[src/rtl/multiword_add_sequencer_pkg.sv]
// Shared types and default sizing for the multi-word add sequencer.
package multiword_add_sequencer_pkg;

    typedef enum logic [1:0] {
        IDLE = 2'd0,
        RUN  = 2'd1,
        DONE = 2'd2
    } state_t;

    localparam int W_DEF = 64;
    localparam int L_DEF = 16;
    localparam int M_DEF = 8;

endpackage

[src/rtl/fastAdder.sv]
// L-bit chunk adder: a fast lower (L-M)-bit section feeding an M-bit
// ripple-carry upper section. Kept as its own hierarchy so its placement
// constraints survive synthesis.
(* KEEP_HIERARCHY = "TRUE" *)
module fastAdder #(
    parameter int L = 16,
    parameter int M = 8
) (
    input  logic [L-1:0] a,
    input  logic [L-1:0] b,
    input  logic         cin,
    output logic [L-1:0] sum,
    output logic         cout
);

    localparam int LO = L - M;

    logic [LO:0] lo_sum;
    logic [M:0]  c;

    assign lo_sum = {1'b0, a[LO-1:0]} + {1'b0, b[LO-1:0]} + {{LO{1'b0}}, cin};
    assign sum[LO-1:0] = lo_sum[LO-1:0];
    assign c[0] = lo_sum[LO];

    // Upper section: explicit full-adder chain so each cell can be placed.
    for (genvar i = 0; i < M; i++) begin : g_rca
        assign sum[LO+i] = a[LO+i] ^ b[LO+i] ^ c[i];
        assign c[i+1]    = (a[LO+i] & b[LO+i]) | (c[i] & (a[LO+i] ^ b[LO+i]));
    end

    assign cout = c[M];

endmodule

[src/rtl/multiword_add_sequencer.sv]
// Feeds a W-bit operand pair through one L-bit fastAdder as NCHUNK
// successive chunks (LSB first), registering the carry between chunks,
// and returns the assembled sum over a valid/ready handshake.
module multiword_add_sequencer
    import multiword_add_sequencer_pkg::*;
#(
    parameter int W = W_DEF,
    parameter int L = L_DEF,
    parameter int M = M_DEF
) (
    input  logic         clk,
    input  logic         rst_n,
    input  logic         in_valid,
    output logic         in_ready,
    input  logic [W-1:0] in_a,
    input  logic [W-1:0] in_b,
    input  logic         in_cin,
    output logic         out_valid,
    input  logic         out_ready,
    output logic [W-1:0] out_sum,
    output logic         out_cout
);

    localparam int NCHUNK = W / L;
    localparam int CW     = (NCHUNK > 1) ? $clog2(NCHUNK) : 1;

    if ((W % L) != 0 || M >= L || M < 1) begin : g_param_check
        $error("multiword_add_sequencer: W must be a multiple of L and 0 < M < L");
    end

    state_t          state;
    logic [W-1:0]    a_sh;
    logic [W-1:0]    b_sh;
    logic [W-1:0]    sum_sh;
    logic            carry;
    logic [CW-1:0]   cnt;
    logic [L-1:0]    chunk_sum;
    logic            chunk_cout;
    logic [W+L-1:0]  sum_cat;

    // Adder inputs come straight from the operand-register LSB chunks.
    (* KEEP_HIERARCHY = "TRUE" *)
    fastAdder #(
        .L (L),
        .M (M)
    ) u_fast_adder (
        .a    (a_sh[L-1:0]),
        .b    (b_sh[L-1:0]),
        .cin  (carry),
        .sum  (chunk_sum),
        .cout (chunk_cout)
    );

    // New chunk enters the result register from the top; works for W == L too.
    assign sum_cat  = {chunk_sum, sum_sh};
    assign in_ready = (state == IDLE) || ((state == DONE) && out_ready);
    assign out_sum  = sum_sh;

    // Sequencer FSM: accept, step one chunk per cycle, hold result until taken.
    always_ff @(posedge clk or negedge rst_n) begin
        if (!rst_n) begin
            state     <= IDLE;
            a_sh      <= '0;
            b_sh      <= '0;
            sum_sh    <= '0;
            carry     <= 1'b0;
            cnt       <= '0;
            out_valid <= 1'b0;
            out_cout  <= 1'b0;
        end else begin
            case (state)
                IDLE: begin
                    if (in_valid) begin
                        a_sh  <= in_a;
                        b_sh  <= in_b;
                        carry <= in_cin;
                        cnt   <= '0;
                        state <= RUN;
                    end
                end
                RUN: begin
                    a_sh   <= a_sh >> L;
                    b_sh   <= b_sh >> L;
                    sum_sh <= sum_cat[W+L-1:L];
                    carry  <= chunk_cout;
                    cnt    <= cnt + CW'(1);
                    if (cnt == CW'(NCHUNK - 1)) begin
                        state     <= DONE;
                        out_valid <= 1'b1;
                        out_cout  <= chunk_cout;
                    end
                end
                DONE: begin
                    if (out_ready) begin
                        out_valid <= 1'b0;
                        if (in_valid) begin
                            // Back-to-back: take the next pair in the drain cycle.
                            a_sh  <= in_a;
                            b_sh  <= in_b;
                            carry <= in_cin;
                            cnt   <= '0;
                            state <= RUN;
                        end else begin
                            state <= IDLE;
                        end
                    end
                end
                default: state <= IDLE;
            endcase
        end
    end

endmodule
[config.mk]
export PLATFORM = ihp-sg13g2
export DESIGN_NAME = multiword_add_sequencer
export DESIGN_NICKNAME = d
export VERILOG_FILES = /design/src/rtl/multiword_add_sequencer_pkg.sv /design/src/rtl/fastAdder.sv /design/src/rtl/multiword_add_sequencer.sv
export SDC_FILE = /design/constraint.sdc
export NUM_CORES = 1
export LEC_CHECK = 0
export ABC_AREA = 1
export BUFFER_PORTS_ARGS = -buffer_cell sg13g2_buf_4
export CAP_MARGIN = 20
export CORE_ASPECT_RATIO = 1.25
export CORE_MARGIN = 20
export CORE_UTILIZATION = 46
export CTS_BUF_LIST = sg13g2_buf_8 sg13g2_buf_16
export DETAILED_ROUTE_END_ITERATION = 16
export PLACE_DENSITY = 0.7
export SLEW_MARGIN = 30
export SYNTH_ARGS = -nofsm -noshare
export SYNTH_HDL_FRONTEND = slang
export SYNTH_SLANG_ARGS = --single-unit
[constraint.sdc]
create_clock -name clk -period 2.6 [get_ports clk]
set_input_delay 0.13 -clock clk [delete_from_list [all_inputs] [get_ports clk]]
set_output_delay 0.13 -clock clk [all_outputs]
set_load 0.03 [all_outputs]
# Word-level counts from Yosys, hierarchy flattened
# Cells that the tools add are included.
# word_totals
register_bits	199
inputBits	133
output_inout_bits	67
wordCells	86
# classes
addsub	3
n_eq_ne	6
mux	20
bitwise_logic	40
n_reduce_logical	9
# op_table
cell	count
case mux 64 bit (3 select lines)	2
two-way mux 64 bit	4
bitwise AND 1 bit	16
bitwise XOR 1 bit	16
case mux 2 bit (3 select lines)	2
two-way mux 2 bit	5
adder 8 x 8 -> 9 bit	1
adder 9 x 1 -> 9 bit	1
bitwise OR 1 bit	8
inequality test 2 bit (second input constant)	3
AND reduction 3 bit	2
two-way mux 1 bit	5
equality test 2 bit (second input constant)	2
AND reduction 2 bit	2
case mux 1 bit (3 select lines)	1
nonzero test 3 bit	1
adder 2 x 1 -> 2 bit (second input constant)	1
equality test 2 x 1 -> 1 bit (second input constant)	1
zero test 2 bit	1
case mux 1 bit (2 select lines)	1
nonzero test 2 bit	1
logical AND 1 bit	1
logical OR 1 bit	1

# Longest topological paths before layout
# Gate-level depths: netlist of run 1.
# depth
ltp_word	19
ltp_mapped	32
depth_no_buf	32

# Modules after synthesis
# From an unflattened synthesis of run 1, not the netlist that was laid out.
# hier_totals
hier_cells	1122
area_unflattened_um2	17556.1
# by_module_without_submodules
module	instances	cells_per_inst	area_per_inst_um2	seq_area_each_um2
multiword_add_sequencer	1	1038	16616.3	9748.8
fastAdder	1	84	939.9	0.0

# Worst setup path after synthesis of run 1
# No wires, ideal clock.
# synth_timing
path_kind	reg-to-reg
start	register a_sh[0]
end	register carry
setup_time_ns	0.118
arrival_time_ns	1.755
required_time_ns	2.482
slack_ns	0.727
path_stages_with_launch	33
n_path_buf	0
cell_sequence	dfrbpq_1 > nor2_2 > o21ai_1 > nand2_2 > nand2_2 > nand2_2 > nand2_2 > nand2_2 > nand2_2 > nand2_2 > nand2_2 > nand2_2 > nand2_2 > nand2_2 > nand3_1 > nand3_1 > nand2_2 > nand2_2 > nand2_2 > nand2_2 > nand2_2 > nand2_2 > nand2_2 > nand2_2 > nand2_2 > nand2_2 > nand2_2 > nand2_2 > nand2_2 > nand2_2 > nand3_1 > nand2_1 > nand2_2
# synth_between
elab_chain_len	19
# synth_lines
element	line_no	text
start, declared	multiword_add_sequencer.sv:32	logic [W-1:0] a_sh;
start signal, assigned	multiword_add_sequencer.sv:74	a_sh <= in_a;
start signal, assigned	multiword_add_sequencer.sv:82	a_sh <= a_sh >> L;
start signal, assigned	multiword_add_sequencer.sv:98	a_sh <= in_a;
adder 8 x 8 -> 9 bit	fastAdder.sv:21	assign lo_sum = {1'b0, a[LO-1:0]} + {1'b0, b[LO-1:0]} + {{LO{1'b0}}, cin};
adder 9 x 1 -> 9 bit	fastAdder.sv:21	
bitwise AND 1 bit	fastAdder.sv:28	assign c[i+1] = (a[LO+i] & b[LO+i]) | (c[i] & (a[LO+i] ^ b[LO+i]));
bitwise OR 1 bit	fastAdder.sv:28	
bitwise AND 1 bit	fastAdder.sv:28	
bitwise OR 1 bit	fastAdder.sv:28	
bitwise AND 1 bit	fastAdder.sv:28	
bitwise OR 1 bit	fastAdder.sv:28	
(+3 left out)	-	
bitwise OR 1 bit	fastAdder.sv:28	
bitwise AND 1 bit	fastAdder.sv:28	
bitwise OR 1 bit	fastAdder.sv:28	
bitwise AND 1 bit	fastAdder.sv:28	
bitwise OR 1 bit	fastAdder.sv:28	
bitwise AND 1 bit	fastAdder.sv:28	
bitwise OR 1 bit	fastAdder.sv:28	
case mux 1 bit (3 select lines)	multiword_add_sequencer.sv:71	case (state)
end signal, assigned	multiword_add_sequencer.sv:76	carry <= in_cin;
end signal, assigned	multiword_add_sequencer.sv:85	carry <= chunk_cout;
end signal, assigned	multiword_add_sequencer.sv:100	carry <= in_cin;
end, declared	multiword_add_sequencer.sv:35	logic carry;
# Every way passes these cells.
# A chain may end at the register's enable or synchronous reset.

# Worst setup path in the final report of run 1
# Same ends and word-level chain as after synthesis.

==> key figures, run 1 <==
Timing
  • Unrepaired setup endpoints after global routing: false
  • Final Skew: 10.6 ps
  • Minimum clock period: 2050 ps
  • Max-fanout violation count: 1
  • Endpoints failing hold: 0
  • Max Slew Vio Count: 0
  • Final period utilization: 78.8%
  • Setup TNS: 0 ps
  • Worst slew margin relative to its limit: ~85%
  • Worst-margin pin slew: roughly 380 ps
  • Setup violations, final: 0
  • Fmax: between 400 and 500 MHz

Yosys
  • Top cells by area, synth: dfrbpq_1 58%, o21ai_1 7.8%, a21oi_1 7.1%
  • #FFs+latches synth: 199
  • Most frequently used flop master after synthesis: dfrbpq_1
  • Yosys top cell area share: between 50% and 60%
  • Synthesized area per cell: 16.0 um2
  • Post-Syn Instances: approximately 1100
  • Commonest cells in the netlist: 199 x dfrbpq_1, 144 x o21ai_1, 134 x nand2_1, 134 x nor2_1, 131 x a21oi_1
  • Area of the mapped netlist: roughly 17000 um2
  • Seq/Total Area, Yosys: between 50 and 60%
  • Area leader, netlist: dfrbpq_1
  • Yosys cell types: 20
  • Syn_nets: 1184
  • Syn. warnings: 1
  • Most common cell in the netlist: dfrbpq_1

Global routing
  • GR Overflow Total: 0
  • GR Util All Layers: under 10%
  • Antenna violations before repair: 0
  • First-pass GRT wire length: ~54 mm
  • Pin count of the biggest net entering global routing: 17
  • Number of global-route vias before repair: 8116

Critical path
  • CP max-delay cell: dfrbpq_1
  • CP top delay family: simple AND/OR/NAND/NOR gates
  • Path length in cells of the critical path: 32
  • Startpoint types: register
  • CP startpoint: a_sh[0]$_DFFE_PN0P_
  • CP max stage delay: roughly 190 ps
  • R2R Setup Slk: 550 ps
  • Worst setup endpoint: carry$_DFFE_PN0P_
  • CP endpoint kind: register
  • Sum of buffers and inverters on the critical path: 0
  • Cell mode on critical path: nand2_2
  • Worst reg2reg path depth: 32
  • R2r startpoint: a_sh[0]$_DFFE_PN0P_
  • Critical Path RT: about 2900 ps
  • WP data arrival: ~2300 ps
  • Critical Setup Path Class: register to register
  • CP max FO: 3
  • R2R Path End: carry$_DFFE_PN0P_

Detailed routing
  • Total Wirelength: roughly 34 mm
  • Metal3 Wirelength: about 16 mm
  • WL/cell: ~24 um
  • Routed Antenna Nets: 0
  • DR vias: just under 8000
  • Metal2 Wirelength: ~18 mm
  • Pre-Repair DR Iteration Count: 4
  • Routed vias/inst: 5.48
  • DRT iter0 DRCs: 370
  • Drc violations: 0
  • Metal4 routed WL: between 600 and 700 um

Floorplan
  • Top Ports: 200
  • Die H: ~250 um
  • Core box area: approximately 36000 um2
  • Die Area: around 54000 um2
  • Die span in x: between 200 and 250 um
  • Tapcells: 0
  • Initial Utilization: a little under half
  • # rows: 55

Layout
  • Share of post-route cells with drive strength above 1: 19.4%
  • Non-Filler Instances: approximately 1400
  • Sequential cell area: 9750 um2
  • Fillers: 1688
  • Ant diodes: 0
  • Core Util, Final: 64.1%
  • Multi-input logic area: around 6000 um2
  • P&R area growth vs syn: 35.1%
  • Final #Nets: roughly 1600

Status
  • Failing checks: fanout limit
  • Status: finished with violations

Clocking
  • Skew-Pair Late Insertion Delay: 380 ps
  • H-Tree Level Count: 5
  • Sink Count: just under 200
  • CTS buffer count: 49
  • Post-CTS Resized: 0
  • Max Buffers Root-to-Sink: 3
  • Hold-fix buffers, CTS: a little over 60
  • Setup Fix Bufs, Post-CTS: 0
  • Worst-path clk slew: about 30 ps
  • Clock root buffer: buf_8
  • CTS tree: built

Placement
  • Post-DP HPWL: roughly 27 mm
  • Inst Count DP: 1316
  • Gpl congestion: between 0.5 and 0.6
  • Number of I/O port buffers: 199

Power and ir drop
  • VDD IR max: 0.00980 V
  • Leak: ~1000 nW
  • Power per cell area: approximately 670 nW/um2

Job
  • Max-Cap Viols: 0

Hold path
  • Worst hold-check path type: primary input to register
sequential cells by signal, summed over array words and instances, names as in the netlist:
| signal | count |
|---|---|
| b_sh | 64 |
| a_sh | 64 |
| carry | 1 |
| out_cout | 1 |
| cnt | 2 |
| state | 2 |
| out_sum | 64 |
| out_valid | 1 |
metal layers:
metal,up-vias,share of wire [%],global-route usage (%)
Metal5,-,0.041,0
Metal4,2,2.0,0.238
Metal3,89,47,14.3
Metal2,3473,51,20.6
Metal1,4306,-,-
how the worst min path moves through the flow:
stage                              start              endpoint  slack (ps)  cells past startpoint
finish                          in_b[37]  b_sh[37]$_DFFE_PN0P_          20                      5
global placement    b_sh[48]$_DFFE_PN0P_  b_sh[48]$_DFFE_PN0P_         290                      2
detailed placement  a_sh[27]$_DFFE_PN0P_  a_sh[27]$_DFFE_PN0P_         290                      2
floorplan                          rst_n   a_sh[0]$_DFFE_PN0P_         230                      0
global route                    in_b[13]  b_sh[13]$_DFFE_PN0P_           2                      3
CTS                             in_a[44]  a_sh[44]$_DFFE_PN0P_        0.06                      5
cells by family after synthesis:
logic type	after synthesis	synth area share (%)
xor gates and xnor gates	29	2.50
DFF	199	57.9
AOI/OAI and AO/OA	281	15.3
muxes	16	1.72
and+or+nand+nor	336	15.5
buffers and inverters	190	7.12
worst register-to-register path: cells and delay by family (launching register included):
family / cells / stage delay (ps)
AO/OA/AOI/OAI: 1 / 110
flip-flops: 1 / 190
AND/OR/NAND/NOR: 31 / 1670
area by class of cell:
class                   instances  share of cell area [%]
multi-input cells             662                    25.9
inverters                     124                    2.97
repair buffers                395                    21.5
clock buffers                  49                    6.61
clock inverters                 7                   0.167
flip-flops and latches        199                    42.8
report_power, final:
part	total [mW]	internal, mW	switching [mW]
registers	6.83	6.36	0.470
clock network	2.73	1.83	0.894
logic	5.62	2.25	3.37
total	15.2	10.4	4.74
per-stage QoR:
| stage | power [mW] | setup WS, ps | hold WS (ps) | cell area [um2] |
|---|---|---|---|---|
| floorplan | 10.6 | 727 | 227 | 16800 |
| global placement | 12.3 | 586 | 290 | 20200 |
| detailed placement | 12.4 | 540 | 293 | 20200 |
| CTS | 15.3 | 535 | 0.0601 | 22700 |
| global route | 16.1 | 328 | 2.38 | 22800 |
| finish | 15.2 | 552 | 20.8 | 22800 |
layout by cell type, fill, tap and decap left out:
| master | synthesis | routed |
|---|---|---|
| dfrbpq_1 | 199 | 199 |
| buf_4 | 1 | 199 |
| o21ai_1 | 144 | 144 |
| nand2_1 | 134 | 134 |
| nor2_1 | 134 | 134 |
| inv_1 | 124 | 131 |
| a21oi_1 | 131 | 131 |
| buf_1 | 64 | 129 |
| dlygate4sd3_1 | 0 | 64 |
| nand3_1 | 37 | 37 |
| buf_8 | 0 | 33 |
| nand2_2 | 26 | 26 |
| mux2_1 | 16 | 16 |
| buf_16 | 1 | 16 |
| xor2_1 | 15 | 15 |
| xnor2_1 | 14 | 14 |
| a21o_1 | 5 | 5 |
| buf_2 | 0 | 3 |
| nand2b_1 | 2 | 2 |
| nor2_2 | 1 | 1 |
| nor2b_1 | 1 | 1 |
| a22oi_1 | 1 | 1 |
| nor3_1 | 1 | 1 |
Power figures use the tool's default switching activity.
==> run 2: changes to the inputs <==
==> constraint.sdc (replaced) <==
create_clock -name clk -period 1.94 [get_ports clk]
set_input_delay 0.097 -clock clk [delete_from_list [all_inputs] [get_ports clk]]
set_output_delay 0.097 -clock clk [all_outputs]
set_load 0.03 [all_outputs]
==> key figures, run 2 (synthesis gave the netlist of run 1 again) <==
Detailed routing
  • WL/cell: 24.7 um (was 23.9 um)
  • Pre-Repair DR Iteration Count: 4 (unchanged)
  • Drc violations: 0 (unchanged)
  • DR vias: 8351 (was 7870)
  • Total Wirelength: 37.7 mm (was 34.3 mm)
  • DRT iter0 DRCs: 397 (was 370)
  • Routed vias/inst: 5.47 (was 5.48)
  • Routed Antenna Nets: 0 (unchanged)

Placement
  • Post-DP HPWL: 27.4 mm (was 27.0 mm)
  • Gpl congestion: 0.559 (was 0.564)
  • Post-DP Area: 20400 um2 (was 20200 um2)
  • Inst Count DP: 1334 (was 1316)
  • Number of I/O port buffers: 199 (unchanged)
  • Placement Setup Slack: -50.7 ps (was 540 ps)

Floorplan
  • # rows: 55 (unchanged)
  • Die span in x: 211 um (unchanged)
  • Core box area: 35500 um2 (unchanged)
  • Top Ports: 200 (unchanged)
  • Tapcells: 0 (unchanged)
  • Die H: 254 um (unchanged)
  • Initial Utilization: 47.4% (unchanged)
  • Die Area: 53600 um2 (unchanged)

Layout
  • Commonest non-fill, non-tap cell in the layout: buf_4
  • Fillers: 1612 (was 1688)
  • Non-Filler Instances: 1528 (was 1436)
  • P&R area growth vs syn: 41.7% (was 35.1%)
  • Most frequent cells in the layout: 202 x buf_4, 197 x dfrbpq_1, 162 x buf_1 (was 199 x dfrbpq_1, 199 x buf_4, 144 x o21ai_1)
  • Multi-input logic area: 5890 um2 (unchanged)
  • Share of post-route cells with drive strength above 1: 19.6% (was 19.4%)
  • Fin area: 23900 um2 (was 22800 um2)
  • Sequential cell area: 9750 um2 (about the same)
  • Final #Nets: 1656 (was 1564)
  • Ant diodes: 0 (unchanged)

Global routing
  • GR Util All Layers: 9.45% (was 8.63%)
  • Antenna violations before repair: 0 (unchanged)
  • GR Overflow Total: 0 (unchanged)
  • Number of global-route vias before repair: 8711 (was 8116)
  • Metal4 usage in global routing: 0.934% (was 0.238%)
  • GR Util Metal2: 23.4% (was 20.6%)
  • GR peak layer: Metal2 (unchanged)
  • First-pass GRT wire length: 58.6 mm (was 53.7 mm)
  • Pin count of the biggest net entering global routing: 17 (unchanged)
  • GR Util Metal3: 14.6% (was 14.3%)

Clocking
  • Skew-Pair Late Insertion Delay: 370 ps (was 380 ps)
  • Clock root buffer: buf_8 (unchanged)
  • H-Tree Level Count: 5 (unchanged)
  • Sink Count: 199 (unchanged)
  • Worst-path clk slew: 30 ps (about the same)
  • CTS buffer count: 49 (unchanged)
  • Max Buffers Root-to-Sink: 3 (unchanged)
  • CTS tree: built (unchanged)

Critical path
  • WP data arrival: 2190 ps (was 2310 ps)
  • CP max-delay cell: dfrbpq_1 (unchanged)
  • Startpoint types: register (unchanged)
  • Critical Setup Path Class: register to register (unchanged)
  • CP max stage delay: 200 ps (was 190 ps)
  • CP endpoint kind: register (unchanged)
  • CP top delay family: buffers and inverters (was simple AND/OR/NAND/NOR gates)
  • CP max FO: 3 (unchanged)
  • Cell mode on critical path: buf_1 (was nand2_2)
  • Critical Path RT: 2190 ps (was 2860 ps)
  • Sum of buffers and inverters on the critical path: 14 (was 0)

Timing
  • Fmax: 516 MHz (was 488 MHz)
  • Final Worst Setup Slack: 0.714 ps (was 552 ps)
  • Unrepaired setup endpoints after global routing: true (was false)
  • Setup TNS: 0 ps (unchanged)
  • Final period utilization: 100% (was 78.8%)
  • Worst-margin pin slew: 304 ps (was 375 ps)
  • Minimum clock period: 1940 ps (was 2050 ps)
  • Worst slew margin relative to its limit: 87.9% (was 85.0%)
  • Final Skew: 6.12 ps (was 10.6 ps)
  • Max Slew Vio Count: 0 (unchanged)
  • Setup violations, final: 0 (unchanged)
  • Max-fanout violation count: 1 (unchanged)
  • Endpoints failing hold: 0 (unchanged)

Job
  • Max-Cap Viols: 0 (unchanged)

Hold path
  • Worst hold-check path type: primary input to register (unchanged)

Power and ir drop
  • VDD IR max: 0.0135 V (was 0.00980 V)
  • Leak: 953 nW (was 999 nW)
  • Power per cell area: 886 nW/um2 (was 667 nW/um2)

Status
  • Status: finished with violations (unchanged)
  • Failing checks: fanout limit (unchanged)
## run 2: cell types whose count changed in the layout (fill, tap and decap cells not counted), sizes merged
| cell | before | now |
|---|---|---|
| buf | 380 | 433 |
| dlygate4sd3 | 64 | 103 |
## run 2: timing repair
item,4_1_cts,5_1_grt
endpoints found under the setup margin,3,6
hold buffers,103,0
cloned,0,0
endpoints found under the hold margin,101,0
pin swaps,3,4
setup buffers,44,3
gates resized for setup,2,4
## run 2: final timing paths
kind / start / end / slack, ps / cells past startpoint
setup / recovery: b_sh[1]$_DFFE_PN0P_ / out_sum[53]$_DFFE_PN0P_ / 0.7 / 25
hold / removal: in_b[12] / b_sh[12]$_DFFE_PN0P_ / 8 / 3
setup reg to reg: b_sh[1]$_DFFE_PN0P_ / out_sum[53]$_DFFE_PN0P_ / 0.7 / 25
hold reg to reg: a_sh[34]$_DFFE_PN0P_ / a_sh[34]$_DFFE_PN0P_ / 300 / 2
max in group asynchronous: rst_n / out_sum[11]$_DFFE_PN0P_ / 940 / 5
min in group asynchronous: rst_n / a_sh[46]$_DFFE_PN0P_ / 320 / 2
## run 2: per-layer routing
metal	vias up	routed length [um]	part of all wire [%]
Metal1	4490	-	-
Metal2	3723	19700	52
Metal3	138	16600	44
Metal4	0	1410	3.7
Metal5	-	0	0
## run 2: worst min-delay path, delay by kind of cell
kind | cells | cell delay (ps)
AO/OA/AOI/OAI | 2 | 190
buffers and inverters | 1 | 60
## run 2: stage by stage
step / hold WS, ps / utilization [%] / total power, mW
2_1_floorplan: 194 / - / 14.2
3_3_place_gp: 265 / 57.3 / 16.7
3_5_place_dp: 269 / 57.3 / 16.9
4_1_cts: 2.19 / 67.3 / 21.1
5_1_grt: 3.18 / 67.2 / 22.5
6_report: 8.13 / 67.2 / 21.2
## run 2: cell type report
| type | count | share of cell area [%] |
|---|---|---|
| Timing Repair Buffer | 487 | 25.1 |
| Inverter | 124 | 2.83 |
| Multi-Input combinational cell | 662 | 24.7 |
| Sequential cell | 199 | 40.9 |
| Clock inverter | 7 | 0.160 |
| Clock buffer | 49 | 6.30 |
## run 2: report_power, final
part	switching [mW]	internal [mW]	total (mW)
sequential	0.630	8.52	9.15
combinational	4.87	3.46	8.33
clock	1.21	2.46	3.67
